===== config.mk =====
export PLATFORM = asap7
export DESIGN_NAME = code_entry_ctrl
export DESIGN_NICKNAME = d
export VERILOG_FILES = /design/src/rtl/lock_pkg.sv /design/src/rtl/cycle_timer.sv /design/src/rtl/code_entry_ctrl.sv
export SDC_FILE = /design/constraint.sdc
export NUM_CORES = 1
export LEC_CHECK = 0
export BUFFER_PORTS_ARGS = -buffer_cell BUFx4_ASAP7_75t_R
export CORE_AREA = 3 3 11.8 12
export CORNER = TC
export DETAILED_ROUTE_END_ITERATION = 8
export DIE_AREA = 0 0 14.8 15
export PLACE_DENSITY = 0.86
export SETUP_SLACK_MARGIN = 30.0
export SYNTH_ARGS = -nofsm -noshare
export SYNTH_HDL_FRONTEND = slang
export SYNTH_HIERARCHICAL = 1
export SYNTH_MINIMUM_KEEP_SIZE = 0
export SYNTH_SLANG_ARGS = --single-unit

===== constraint.sdc =====
# times in ps, capacitances in fF
create_clock -name Clock -period 361 [get_ports Clock]
set_clock_uncertainty 5 [all_clocks]
set_input_delay 72.2 -clock Clock [delete_from_list [all_inputs] [get_ports Clock]]
set_output_delay 72.2 -clock Clock [all_outputs]
set_load 10 [all_outputs]

===== src/rtl/lock_pkg.sv =====
// Shared types and constants for the combination-lock sequencing controller.
package lock_pkg;

  // Digit and failure-counter widths used across the lock datapath.
  localparam int DIGIT_W = 4;
  localparam int FAIL_W  = 4;

  // Saturation ceiling of the failed-attempt counter.
  localparam logic [FAIL_W-1:0] FAIL_MAX = '1;

  // Controller states; the encoding is fixed so the status decoder can rely on it.
  typedef enum logic [2:0] {
    IDLE    = 3'd0,
    CHECK   = 3'd1,
    OPEN    = 3'd2,
    PROGRAM = 3'd3,
    LOCKOUT = 3'd4
  } state_e;

  // Largest of three cycle counts; sizes the shared timer.
  function automatic int max3(input int a, input int b, input int c);
    int m;
    m = (a > b) ? a : b;
    return (m > c) ? m : c;
  endfunction

endpackage


===== src/rtl/cycle_timer.sv =====
// Loadable down-counter shared by the open window, the alarm lockout and the
// optional idle timeout. Loading N-1 keeps o_expired low for N-1 cycles and
// then holds it high until the next load.
module cycle_timer #(
  parameter int W = 8
) (
  input  logic         i_clk,
  input  logic         i_rst_n,
  input  logic         i_load,
  input  logic [W-1:0] i_value,
  output logic         o_expired
);

  logic [W-1:0] r_count;

  // Load takes priority; otherwise count down and park at zero.
  always_ff @(posedge i_clk) begin
    // NOTE: sequential state is written with <= only, so every register in the
    // design samples the same pre-edge values regardless of statement order.
    if (!i_rst_n) begin
      r_count <= '0;
    end else if (i_load) begin
      r_count <= i_value;
    end else if (r_count != '0) begin
      r_count <= r_count - 1'b1;
    end
  end

  assign o_expired = (r_count == '0);

endmodule


===== src/rtl/code_entry_ctrl.sv =====
// Sequencing controller for the combination lock: collects DIGITS digits, checks
// them against the stored code, and runs the open window, failure counting,
// alarm lockout and code reprogramming. All outputs are registered.
// Optional build macro: AUTO_TIMEOUT_EN (abandon partial entry/programming after
// IDLE_TIMEOUT cycles without an enter).
module code_entry_ctrl
  import lock_pkg::*;
#(
  parameter int DIGITS         = 4,
  parameter int MAX_TRIES      = 3,
  parameter int OPEN_CYCLES    = 1000,
  parameter int LOCKOUT_CYCLES = 5000,
  parameter int IDLE_TIMEOUT   = 2000
) (
  input  logic                       Clock,
  input  logic                       Resetn,
  input  logic                       enter,
  input  logic                       change,
  input  logic [DIGIT_W-1:0]         x,
  output logic                       open,
  output logic                       alarm,
  output logic                       neww,
  output logic [$clog2(DIGITS)-1:0]  digit_idx,
  output logic [FAIL_W-1:0]          fail_cnt
);

  localparam int IDX_W = $clog2(DIGITS);
  localparam int TMR_W = $clog2(max3(OPEN_CYCLES, LOCKOUT_CYCLES, IDLE_TIMEOUT) + 1);

  localparam logic [IDX_W-1:0]  IDX_LAST     = IDX_W'(DIGITS - 1);
  localparam logic [FAIL_W-1:0] TRIES_LIMIT  = FAIL_W'(MAX_TRIES);
  localparam logic [TMR_W-1:0]  OPEN_LOAD    = TMR_W'(OPEN_CYCLES - 1);
  localparam logic [TMR_W-1:0]  LOCKOUT_LOAD = TMR_W'(LOCKOUT_CYCLES - 1);
`ifdef AUTO_TIMEOUT_EN
  localparam logic [TMR_W-1:0]  IDLE_LOAD    = TMR_W'(IDLE_TIMEOUT - 1);
`endif

  // Registered state and outputs.
  state_e                          r_state;
  logic [IDX_W-1:0]                r_idx;
  logic                            r_mismatch;
  logic [FAIL_W-1:0]               r_fail;
  logic                            r_open;
  logic                            r_alarm;
  logic                            r_neww;
  logic [DIGITS-1:0][DIGIT_W-1:0]  r_code;
  logic [DIGITS-1:0][DIGIT_W-1:0]  r_shadow;

  // Next-state values.
  state_e                          w_state_nxt;
  logic [IDX_W-1:0]                w_idx_nxt;
  logic                            w_mismatch_nxt;
  logic [FAIL_W-1:0]               w_fail_nxt;
  logic                            w_open_nxt;
  logic                            w_alarm_nxt;
  logic                            w_neww_nxt;
  logic [DIGITS-1:0][DIGIT_W-1:0]  w_code_nxt;
  logic [DIGITS-1:0][DIGIT_W-1:0]  w_shadow_nxt;

  // Shared timer controls.
  logic                            w_tmr_load;
  logic [TMR_W-1:0]                w_tmr_value;
  logic                            w_tmr_expired;
  logic [FAIL_W-1:0]               w_fail_inc;

  cycle_timer #(
    .W (TMR_W)
  ) u_timer (
    .i_clk     (Clock),
    .i_rst_n   (Resetn),
    .i_load    (w_tmr_load),
    .i_value   (w_tmr_value),
    .o_expired (w_tmr_expired)
  );

  assign w_fail_inc = (r_fail == FAIL_MAX) ? r_fail : r_fail + 1'b1;

  // State and datapath register update; reset abandons any operation in flight.
  always_ff @(posedge Clock) begin
    if (!Resetn) begin
      r_state    <= IDLE;
      r_idx      <= '0;
      r_mismatch <= 1'b0;
      r_fail     <= '0;
      r_open     <= 1'b0;
      r_alarm    <= 1'b0;
      r_neww     <= 1'b0;
      // NOTE: the code store is deliberately reset because a cleared lock must
      // open with all-zero digits; most memories would be left unreset.
      r_code     <= '0;
      r_shadow   <= '0;
    end else begin
      r_state    <= w_state_nxt;
      r_idx      <= w_idx_nxt;
      r_mismatch <= w_mismatch_nxt;
      r_fail     <= w_fail_nxt;
      r_open     <= w_open_nxt;
      r_alarm    <= w_alarm_nxt;
      r_neww     <= w_neww_nxt;
      r_code     <= w_code_nxt;
      r_shadow   <= w_shadow_nxt;
    end
  end

  // Next-state, next-output and timer-load decisions for every state.
  always_comb begin
    // NOTE: every signal gets a hold/default value before the case so that no
    // path leaves one unassigned, which would otherwise infer a latch.
    w_state_nxt    = r_state;
    w_idx_nxt      = r_idx;
    w_mismatch_nxt = r_mismatch;
    w_fail_nxt     = r_fail;
    w_open_nxt     = r_open;
    w_alarm_nxt    = r_alarm;
    w_neww_nxt     = r_neww;
    w_code_nxt     = r_code;
    w_shadow_nxt   = r_shadow;
    w_tmr_load     = 1'b0;
    w_tmr_value    = OPEN_LOAD;

    case (r_state)
      IDLE: begin
        if (enter) begin
          w_mismatch_nxt = r_mismatch | (x != r_code[r_idx]);
          if (r_idx == IDX_LAST) begin
            w_idx_nxt   = '0;
            w_state_nxt = CHECK;
          end else begin
            w_idx_nxt = r_idx + 1'b1;
          end
        end
`ifdef AUTO_TIMEOUT_EN
        if (enter) begin
          w_tmr_load  = 1'b1;
          w_tmr_value = IDLE_LOAD;
        end else if (r_idx != '0 && w_tmr_expired) begin
          w_idx_nxt      = '0;
          w_mismatch_nxt = 1'b0;
        end
`endif
      end

      CHECK: begin
        w_mismatch_nxt = 1'b0;
        if (!r_mismatch) begin
          w_state_nxt = OPEN;
          w_open_nxt  = 1'b1;
          w_fail_nxt  = '0;
          w_tmr_load  = 1'b1;
          w_tmr_value = OPEN_LOAD;
        end else begin
          w_fail_nxt = w_fail_inc;
          if (w_fail_inc == TRIES_LIMIT) begin
            w_state_nxt = LOCKOUT;
            w_alarm_nxt = 1'b1;
            w_tmr_load  = 1'b1;
            w_tmr_value = LOCKOUT_LOAD;
          end else begin
            w_state_nxt = IDLE;
          end
        end
      end

      OPEN: begin
        if (change) begin
          w_state_nxt = PROGRAM;
          w_open_nxt  = 1'b0;
          w_neww_nxt  = 1'b1;
          w_idx_nxt   = '0;
`ifdef AUTO_TIMEOUT_EN
          w_tmr_load  = 1'b1;
          w_tmr_value = IDLE_LOAD;
`endif
        end else if (enter || w_tmr_expired) begin
          w_state_nxt = IDLE;
          w_open_nxt  = 1'b0;
        end
      end

      PROGRAM: begin
        if (enter) begin
          w_shadow_nxt[r_idx] = x;
          if (r_idx == IDX_LAST) begin
            // Commit the whole code at once, including the digit arriving now.
            w_code_nxt        = r_shadow;
            w_code_nxt[r_idx] = x;
            w_idx_nxt         = '0;
            w_neww_nxt        = 1'b0;
            w_fail_nxt        = '0;
            w_state_nxt       = IDLE;
          end else begin
            w_idx_nxt = r_idx + 1'b1;
          end
`ifdef AUTO_TIMEOUT_EN
          w_tmr_load  = 1'b1;
          w_tmr_value = IDLE_LOAD;
        end else if (w_tmr_expired) begin
          w_idx_nxt   = '0;
          w_neww_nxt  = 1'b0;
          w_state_nxt = IDLE;
`endif
        end
      end

      LOCKOUT: begin
        w_idx_nxt = '0;
        if (w_tmr_expired) begin
          w_state_nxt = IDLE;
          w_alarm_nxt = 1'b0;
          w_fail_nxt  = '0;
        end
      end

      default: begin
        w_state_nxt    = IDLE;
        w_idx_nxt      = '0;
        w_mismatch_nxt = 1'b0;
        w_open_nxt     = 1'b0;
        w_alarm_nxt    = 1'b0;
        w_neww_nxt     = 1'b0;
      end
    endcase
  end

  assign open      = r_open;
  assign alarm     = r_alarm;
  assign neww      = r_neww;
  assign digit_idx = r_idx;
  assign fail_cnt  = r_fail;

endmodule

==> impl_results.md, run 1 <==
- FILL cells: 389
- Synthesized-area fraction occupied by adder cells: 0.00306
- Detailed placer's ending HPWL: 521 µm
- Cell count after synthesis: around 340
- Register cell area after layout: 15.8 µm²
- Layout area overhead: 10.8%
- Number of hold buffers added after cts: 0
- Routability Congestion: 0.551
- Share of layout cells above drive strength 1: 0.385
- DRC: 0
- Unrepaired setup endpoints after global routing: yes
- Routed via count: about 2900
- Total wire length: 717 µm
- DIE HEIGHT: 15 µm
- Setup TNS: 0 ps
- Flop and latch count out of synthesis: 54
- Insertion delay of the later-clocked pin in the worst-skew pair: 60 ps
- Total Nets Final: between 300 and 400
- Worst hold-check path type: in -> reg
- Static power due to leakage: between 40 and 50 nW
- Initial core utilization: 0.568
- Worst Setup Slack, final: 36.4 ps
- Worst-path cell with the longest stage delay: DFFHQNx1_ASAP7_75t_R
- Final standard cell count with taps included and fillers excluded: 433
- Average cell area after synthesis: 0.125 µm²
- Mapped cell area: 42.9 µm²
- Maximum clock frequency: between 3 and 4 GHz
- Die footprint: 222 µm²
- Final clock period utilization by the worst path: 0.899
- Post-DR vias/cell: 6.71
- Maximum buffer depth of the clock tree: 2
- Slew at the pin closest to its max-slew limit: around 100 ps
- Pre-CTS setup slack: between 6 and 7 ps
- Placed Instances: about 420
- Ratio of total power to cell area: 11300 mW/mm²
- Number of warnings issued by yosys: 33
- Overall power: 539 µW
- Post-synthesis simple-gate area fraction: 0.260
- Biggest cell delay along the critical path: 79 ps
- Required time of the worst setup path: 418 ps
- Sum of M4 wire segment lengths after detailed routing: 45 µm
- Core Area: ~76 µm²
- Number of different library cells in the post-synthesis netlist: 34
- First-pass GRT wire length: 1170 µm
- Relative max-transition margin: 0.674
- Number of global-route vias before repair: 2673
- Initial DRT Pass Iterations: 4
- Complex-gate fraction of the synthesized area: 0.238
- Routed length on M2: approximately 300 µm
- Critical Path Start Type: register
- Status: finished clean
- Multi-input gate area: between 20 and 25 µm²
- Sinks on Clock Net: 54
- Cell types with the largest area share after synthesis: DFFHQNx1_ASAP7_75t_R 37%, AO21x1_ASAP7_75t_R 6.5%, AND2x2_ASAP7_75t_R 6.1%, OA21x2_ASAP7_75t_R 5.2%, OA211x2_ASAP7_75t_R 5.2%
- IR Drop Worst-Case VDD: 3.66 mV
- Post-detailed-route count of antenna-violating nets: 0
- Max Fanout on Critical Path: 6
- Horizontal extent of the die: about 15 µm
- Violation count after the first detailed-route iteration: 60
- CP Data Arrival Time: 382 ps
- Gr usage total: 0.0387
- CTS tree: built
- Clock period minus worst slack: 325 ps
- Post-synthesis sequential area ratio: 0.367
- TritonCTS Buffers: 5
- Count of max-cap constraint violations: 0
- Max-slew violations: 0
- Clock-pin slew on the worst setup and hold paths: 50 ps
- Area share of the largest cell type after synthesis: 0.367
- Largest net degree at the start of global routing: between 40 and 50
- Crit-path cells: AND4x1 -> AND4x1 -> INVx2 -> OR3x1 -> AO21x2 -> OR2x6 -> OR3x1 -> OA211x2
- Port buffer count: 16
- Antenna Cells: 0
- Biggest area consumer among synthesized cells: DFFHQNx1_ASAP7_75t_R
- Crit path kind: reg -> reg
- Total grt overflow: 0
- Final hold violation count: 0
- H-Tree Depth: 2
- Largest family of logic cells by synthesized area: simple AND/OR/NAND/NOR gates
- M3 wire length: 357 µm
- Xor/xnor cell area share of the yosys netlist: 0.0486
- Most used cells in the layout excluding fill and tap cells: 53 x DFFHQNx1_ASAP7_75t_R, 31 x INVx1_ASAP7_75t_R, 31 x AO21x1_ASAP7_75t_R
- I/O pin count: 17
- Kind of end point of the critical path: register
- Cell Rows: 32
- Post-detailed-route wirelength per cell: approximately 1.7 µm
- Final count of negative-setup-slack endpoints: 0
- Leading cell type in the layout, fill and taps excluded: DFFHQNx1_ASAP7_75t_R
- Cell at the root of the clock tree: BUFx2_ASAP7_75t_R
==> routing by layer <==
metal | GRT usage | part of all wire
M2 | 0.0840 | 0.42
M3 | 0.0794 | 0.50
M4 | 0.0126 | 0.063
M5 | 0.0105 | 0.021
M6 | 0 | 0
M7 | 0 | 0
==> final timing paths <==
check / start / end / slack (ps) / cells past startpoint
worst max register to register: u_timer/r_count[0] / fail_cnt[2] / 36 / 8
worst min register to register: fail_cnt[3] / fail_cnt[3] / 54 / 1
worst min-delay path: x[1] / r_shadow[1] / 50 / 3
worst max-delay path: u_timer/r_count[0] / fail_cnt[2] / 36 / 8
==> kinds of logic after synthesis <==
logic type / after synthesis
AND/OR/NAND/NOR: 120
AO/OA/AOI/OAI: 96
buffers and inverters: 57
flip-flops: 54
XOR/XNOR: 13
other: 2
adder cells (fa/ha/maj): 1
==> Yosys cell counts <==
master,n
DFFHQNx1_ASAP7_75t_R,54
TIEHIx1_ASAP7_75t_R,1
AO21x2_ASAP7_75t_R,1
OR4x1_ASAP7_75t_R,1
OAI21x1_ASAP7_75t_R,1
AND5x1_ASAP7_75t_R,3
AND4x1_ASAP7_75t_R,10
OR3x1_ASAP7_75t_R,9
BUFx3_ASAP7_75t_R,2
AO31x2_ASAP7_75t_R,1
AND3x1_ASAP7_75t_R,14
AOI211x1_ASAP7_75t_R,2
OA211x2_ASAP7_75t_R,19
NOR2x2_ASAP7_75t_R,1
NOR3x2_ASAP7_75t_R,1
OA21x2_ASAP7_75t_R,22
TIELOx1_ASAP7_75t_R,1
XOR2x2_ASAP7_75t_R,1
BUFx2_ASAP7_75t_R,14
NAND3x1_ASAP7_75t_R,1
AO32x1_ASAP7_75t_R,8
AO21x1_ASAP7_75t_R,32
OR2x6_ASAP7_75t_R,1
BUFx4f_ASAP7_75t_R,1
INVx1_ASAP7_75t_R,36
AO221x1_ASAP7_75t_R,2
XNOR2x2_ASAP7_75t_R,12
OR2x2_ASAP7_75t_R,5
MAJx2_ASAP7_75t_R,1
BUFx6f_ASAP7_75t_R,4
NAND2x1_ASAP7_75t_R,21
NOR2x1_ASAP7_75t_R,23
AOI21x1_ASAP7_75t_R,8
AND2x2_ASAP7_75t_R,30
==> state kept, by name, indices dropped and copies added, names as in the netlist <==
signal / cells
r_code: 16
u_timer/r_count: 13
r_shadow: 12
fail_cnt: 4
r_state: 3
digit_idx: 2
alarm: 1
neww: 1
open: 1
r_mismatch: 1
==> worst max-delay path: cells and delay by family, from the launching register on <==
kind                   cells  cell delay (ps)
DFF                        1               79
buffers and inverters      1                8
AOI/OAI and AO/OA          2               65
and+or+nand+nor            5              171
==> where the power goes <==
part	switching [mW]	leakage, nW	internal [mW]
combinational	0.0909	33.4	0.112
clock	0.0567	1.50	0.0582
sequential	0.0175	12.0	0.203
==> cell type report <==
cell class / instances / share of cell area
well taps: 64 / 0.0393
clock buffers: 8 / 0.0236
inverters: 36 / 0.0353
multi-input cells: 230 / 0.498
flip-flops and latches: 54 / 0.332
repair buffers: 31 / 0.0626
tie cells: 10 / 0.00920
==> per-stage QoR <==
step	hold WS [ps]	instance area (µm²)	utilization
2_1_floorplan	51.8	43.4	-
3_3_place_gp	54.7	45.7	0.605
3_5_place_dp	56.4	45.7	0.605
4_1_cts	48.3	47.0	0.622
5_1_grt	46.2	47.5	0.629
6_report	50.0	47.5	0.629
==> repair_timing <==
item,4_1_cts,5_1_grt
gates cloned,0,0
setup endpoints to repair,14,7
resized for setup,4,2
setup buffers,1,5
pin swaps,0,1
No activity file was read; power rests on OpenSTA's default activity.
==> inputs of run 2 (changes only) <==
- CELL_PAD_IN_SITES_DETAIL_PLACEMENT: unset -> 1
- CELL_PAD_IN_SITES_GLOBAL_PLACEMENT: unset -> 2
- CORE_AREA: 3 3 11.8 12 -> 3 3 13.5 13.7
- DIE_AREA: 0 0 14.8 15 -> 0 0 16.5 16.7
- PLACE_DENSITY: 0.86 -> 0.89
- SETUP_SLACK_MARGIN: 30.0 -> unset
==> run 2 against run 1 <==
Worst hold slack got worse by 15 ps. Clock power up 17%. Setup slack worse by 15 ps. Non-clock buffer count fell by 1. Final cell count up 2.5%. Clock-buffer cell count shrank 1. Critical path depth unchanged. Critical endpoint is now u_timer/r_count[7]. Largest cell class unchanged.
==> impl_results.md, run 2 (synthesized netlist as in run 1, its figures left out) <==
- Most used cells in the layout excluding fill and tap cells: 54 x DFFHQNx1_ASAP7_75t_R, 34 x INVx1_ASAP7_75t_R, 32 x AO21x1_ASAP7_75t_R
- Summed area of non-filler cells in the final layout: 48.0 µm²
- Total Nets Final: 375
- H-Tree Depth: 2
- Static power due to leakage: 46.4 nW
- Cell repeated most along the worst path: AND4x1_ASAP7_75t_R
- Worst-path cell with the longest stage delay: DFFHQNx1_ASAP7_75t_R
- Portion of total power attributed to combinational logic: 0.367
- Hold Worst Slack: 35.4 ps
- Unrepaired setup endpoints after global routing: no
- Total wire length: 777 µm
- CTS tree: built
- Gr usage total: 0.0341
- Leading cell type in the layout, fill and taps excluded: DFFHQNx1_ASAP7_75t_R
- Critical Path Start Type: register
- Maximum clock frequency: 2.95 GHz
- Leading registers by flop count: r_code: 16 flops, u_timer/r_count: 13 flops, r_shadow: 12 flops
- Final clock period utilization by the worst path: 0.940
- Largest net degree at the start of global routing: 36
- Count of max-cap constraint violations: 0
- CP Data Arrival Time: 399 ps
- Max-slew violations: 0
- Flip-flop count of the largest register after layout: 16
- Kind of end point of the critical path: register
- Horizontal extent of the die: 16.5 µm
- Core Area: 107 µm²
- Relative max-transition margin: 0.682
- Worst Setup Slack, final: between 20 and 25 ps
- IR Drop Worst-Case VDD: 4.12 mV
- Biggest cell delay along the critical path: around 65 ps
- Final count of negative-setup-slack endpoints: 0
- Clock-pin slew on the worst setup and hold paths: around 55 ps
- Number of global-route vias before repair: 2811
- Worst hold-check path type: in -> reg
- Antenna Cells: 0
- Switch share: 0.307
- Share of layout cells above drive strength 1: 0.367
- Insertion delay of the later-clocked pin in the worst-skew pair: approximately 62 ps
- Register with the most flip-flops: r_code
- Share of total power in sequential cells: 0.391
- Violation count after the first detailed-route iteration: 80
- Clock period minus worst slack: 339 ps
- Clock group share of total power: 0.242
- Maximum buffer depth of the clock tree: 2
- Crit-path cells: INVx1 -> AND4x1 -> AND4x1 -> AND2x2 -> AO21x1 -> BUFx3 -> NOR3x2 -> AO32x1
- Net switching power figure: 171 µW
- I/O pin count: 17
- Total grt overflow: 0
- Die footprint: 276 µm²
- Port buffer count: 16
- End-of-flow core utilization: 0.447
- Slew at the pin closest to its max-slew limit: 102 ps
- Detailed placer's ending HPWL: 568 µm
- Sinks on Clock Net: 54
- Layout area overhead: 12.0%
- Setup TNS: 0 ps
- Post-detailed-route wirelength per cell: 1.75 µm
- TritonCTS Buffers: 5
- Ratio of total power to cell area: 11600 mW/mm²
- Max Fanout on Critical Path: 15
- Status: finished clean
- Required time of the worst setup path: 420 ps
- DRC: 0
- Initial core utilization: 0.399
- Routability Congestion: 0.491
- Cell at the root of the clock tree: BUFx2_ASAP7_75t_R
- Cell Rows: 38
- Crit path kind: reg -> reg
- DIE HEIGHT: ~17 µm
- Cell-internal power: 386 µW
- Post-DR vias/cell: 6.46
- Pre-CTS setup slack: 18.0 ps
- Final hold violation count: 0
- Placed standard-cell area: 46.5 µm²
- First-pass GRT wire length: 1270 µm
- Routed via count: 2870
- Post-detailed-route count of antenna-violating nets: 0
- Initial DRT Pass Iterations: 3
[run 2: worst max-delay path, delay by kind of cell, from the launching register on]
kind / cells / cell delay (ps)
buffers and inverters: 2 / 71
flip-flops: 1 / 65
AND/OR/NAND/NOR: 4 / 124
AO/OA/AOI/OAI: 2 / 73
[run 2: layout make-up]
| type | count | area [µm²] |
|---|---|---|
| Tie cell | 10 | 0.437 |
| Sequential cell | 54 | 15.7 |
| Clock inverter | 1 | 0.321 |
| Multi-Input combinational cell | 230 | 23.6 |
| Fill cell | 698 | 59.4 |
| Timing Repair Buffer | 30 | 2.86 |
| Tap cell | 76 | 2.22 |
| Inverter | 36 | 1.62 |
| Clock buffer | 7 | 1.24 |
[run 2: timing repair]
action | in CTS | in global routing
gates resized for setup | 0 | 1
hold buffers | 0 | 0
setup buffers | 0 | 0
endpoints found under the setup margin | 0 | 1
[run 2: final timing paths]
path | start | endpoint | slack, ps | cells past startpoint
min reg2reg | fail_cnt[3] | fail_cnt[3] | 54 | 1
max | r_state[0] | u_timer/r_count[7] | 22 | 8
max reg2reg | r_state[0] | u_timer/r_count[7] | 22 | 8
min | Resetn | r_state[0] | 35 | 2
[run 2: through the flow]
| stage | total power, mW | cells |
|---|---|---|
| finish | 0.558 | 444 |
| global route | 0.578 | 444 |
| CTS | 0.561 | 444 |
| detailed placement | 0.431 | 436 |
| global placement | 0.429 | 436 |
| floorplan | 0.406 | 351 |
[run 2: power groups by stage]
| stage | clock network [mW] | registers, mW | logic, mW |
|---|---|---|---|
| 2_1_floorplan | 0 | 0.227 | 0.179 |
| 3_3_place_gp | 0 | 0.226 | 0.203 |
| 3_5_place_dp | 0 | 0.227 | 0.205 |
| 4_1_cts | 0.137 | 0.218 | 0.206 |
| 5_1_grt | 0.143 | 0.220 | 0.215 |
| 6_report | 0.135 | 0.218 | 0.205 |
[run 2: per-layer routing]
| layer | wire length [µm] | part of all wire | track usage | up-vias |
|---|---|---|---|---|
| M2 | 344 | 0.44 | 0.0781 | 1574 |
| M3 | 368 | 0.47 | 0.0675 | 83 |
| M7 | 0 | 0 | 0 | - |
| M1 | - | - | - | 1201 |
| M5 | 15 | 0.019 | 0.00782 | 0 |
| M4 | 49 | 0.063 | 0.0112 | 12 |
| M6 | 0 | 0 | 0 | 0 |
==> inputs of run 3 (changes only) <==
- GPL_TIMING_DRIVEN: unset -> 0
==> run 3 against run 2 <==
Clock-buffer cell count is the same. Cell area grew 2.8%. Power grew 1.8%. Die area is the same. Clock power is essentially flat.
==> impl_results.md, run 3 (synthesized netlist as in run 1, its figures left out) <==
- Cell at the root of the clock tree: BUFx2_ASAP7_75t_R
- Leading cell type in the layout, fill and taps excluded: DFFHQNx1_ASAP7_75t_R
- Summed area of non-filler cells in the final layout: approximately 50 µm²
- Insertion delay of the later-clocked pin in the worst-skew pair: about 64 ps
- Total Nets Final: 389
- Static power due to leakage: between 40 and 50 nW
- Unrepaired setup endpoints after global routing: no
- Share of layout cells above drive strength 1: 0.393
- Most used cells in the layout excluding fill and tap cells: 53 x DFFHQNx1_ASAP7_75t_R, 34 x INVx1_ASAP7_75t_R, 32 x AO21x1_ASAP7_75t_R
- Post-detailed-route count of antenna-violating nets: 0
- Largest net degree at the start of global routing: 19
- Port buffer count: 16
- Crit-path cells: AND4x1 -> BUFx6f -> AND4x1 -> BUFx6f -> INVx1 -> OR3x1 -> AO21x2 -> OR2x6 -> OR3x1 -> OA211x2
- Routed via count: 2916
- Post-detailed-route wirelength per cell: 1.83 µm
- Global-route M2 utilization: 0.0842
- Post-DR vias/cell: 6.37
- Placed standard-cell area: 47.1 µm²
- Final count of negative-setup-slack endpoints: 0
- Total wire length: roughly 840 µm
- Critical Path Start Type: register
- Biggest cell delay along the critical path: 70 ps
- Required time of the worst setup path: 423 ps
- Horizontal extent of the die: 16.5 µm
- Clock period minus worst slack: ~350 ps
- Final hold violation count: 0
- Leading registers by flop count: r_code: 16 flops, u_timer/r_count: 13 flops, r_shadow: 12 flops
- Max Fanout on Critical Path: 7
- Cell Rows: 38
- Worst-path cell with the longest stage delay: DFFHQNx1_ASAP7_75t_R
- Worst Setup Slack, final: 7.68 ps
- Initial DRT Pass Iterations: 4
- CTS tree: built
- TritonCTS Buffers: 5
- Number of hold buffers added after cts: 0
- First-pass GRT wire length: 1350 µm
- Violation count after the first detailed-route iteration: 48
- Maximum clock frequency: 2.83 GHz
- Global routing's busiest layer: M2
- Layout area overhead: 15.1%
- Status: finished clean
- M4 Use GR: 0.0111
- H-Tree Depth: 2
- Kind of end point of the critical path: register
- M3 global-route usage: 0.0747
- Final clock period utilization by the worst path: 0.979
- Routability Congestion: 0.490
- Die footprint: 276 µm²
- Initial core utilization: 0.399
- Count of max-cap constraint violations: 0
- Antenna Cells: 0
- Core Area: 107 µm²
- IR Drop Worst-Case VDD: 4.90 mV
- Worst hold-check path type: in -> reg
- Ratio of total power to cell area: roughly 11000 mW/mm²
- Flip-flop count of the largest register after layout: 16
- Relative max-transition margin: 0.805
- Crit path kind: reg -> reg
- Total grt overflow: 0
- Maximum buffer depth of the clock tree: 2
- Sinks on Clock Net: 54
- Pre-CTS setup slack: -9.79 ps
- Max-slew violations: 0
- Gr usage total: 0.0367
- DIE HEIGHT: 16.7 µm
- DRC: 0
- Clock-pin slew on the worst setup and hold paths: 55 ps
- I/O pin count: 17
- Detailed placer's ending HPWL: between 600 and 700 µm
- Number of global-route vias before repair: 2816
- Slew at the pin closest to its max-slew limit: 62.3 ps
- Register with the most flip-flops: r_code
- CP Data Arrival Time: 416 ps
run 3: routing by layer:
metal | vias to the layer above | wire, µm
M1 | 1229 | -
M2 | 1607 | 364
M3 | 67 | 413
M4 | 13 | 52
M5 | 0 | 10
M6 | 0 | 0
M7 | - | 0
run 3: worst paths after layout:
path,start,to,slack [ps],cells after the start
max,u_timer/r_count[3],fail_cnt[2],8,10
min,Resetn,u_timer/r_count[12],35,2
max reg2reg,u_timer/r_count[3],fail_cnt[2],8,10
min reg2reg,fail_cnt[3],fail_cnt[3],54,1
run 3: final cells by class:
class                      count  area (µm²)
tap                           76        2.22
clock buffer                   7        1.24
fill                         709        58.1
tie                           10       0.437
sequential                    54        15.8
multi-input combinational    230        23.6
clock inverter                 1       0.321
inverter                      36        1.62
buffer                        21        1.94
timing repair buffer          23        2.25
run 3: metrics by stage:
step / util / hold slack [ps] / power (mW) / setup TNS (ps) / instances
final: 0.459 / 35.0 / 0.568 / 0 / 458
after global placement: 0.439 / 54.0 / 0.428 / -8.51 / 443
after global routing: 0.459 / 31.6 / 0.587 / 0 / 458
after floorplan: - / 51.8 / 0.406 / 0 / 351
after CTS: 0.454 / 33.7 / 0.563 / 0 / 452
after detailed placement: 0.439 / 56.4 / 0.432 / -15.6 / 443
run 3: worst max-delay path, delay by kind of cell, from the launching register on:
kind,cells,cell delay (ps)
simple gates,5,164
flops,1,70
compound gates,2,62
buf+inv,3,53
run 3: what timing repair did:
item                                    CTS  global route
endpoints found under the hold margin     0             0
resized for setup                         2             2
endpoints found under the setup margin    9             3
setup buffers                             1             6
run 3: where the power goes:
| group | total (mW) | internal [mW] | switching, mW |
|---|---|---|---|
| registers | 0.218 | 0.203 | 0.0147 |
| logic | 0.215 | 0.120 | 0.0947 |
| clock network | 0.135 | 0.0713 | 0.0636 |
| total | 0.568 | 0.395 | 0.173 |
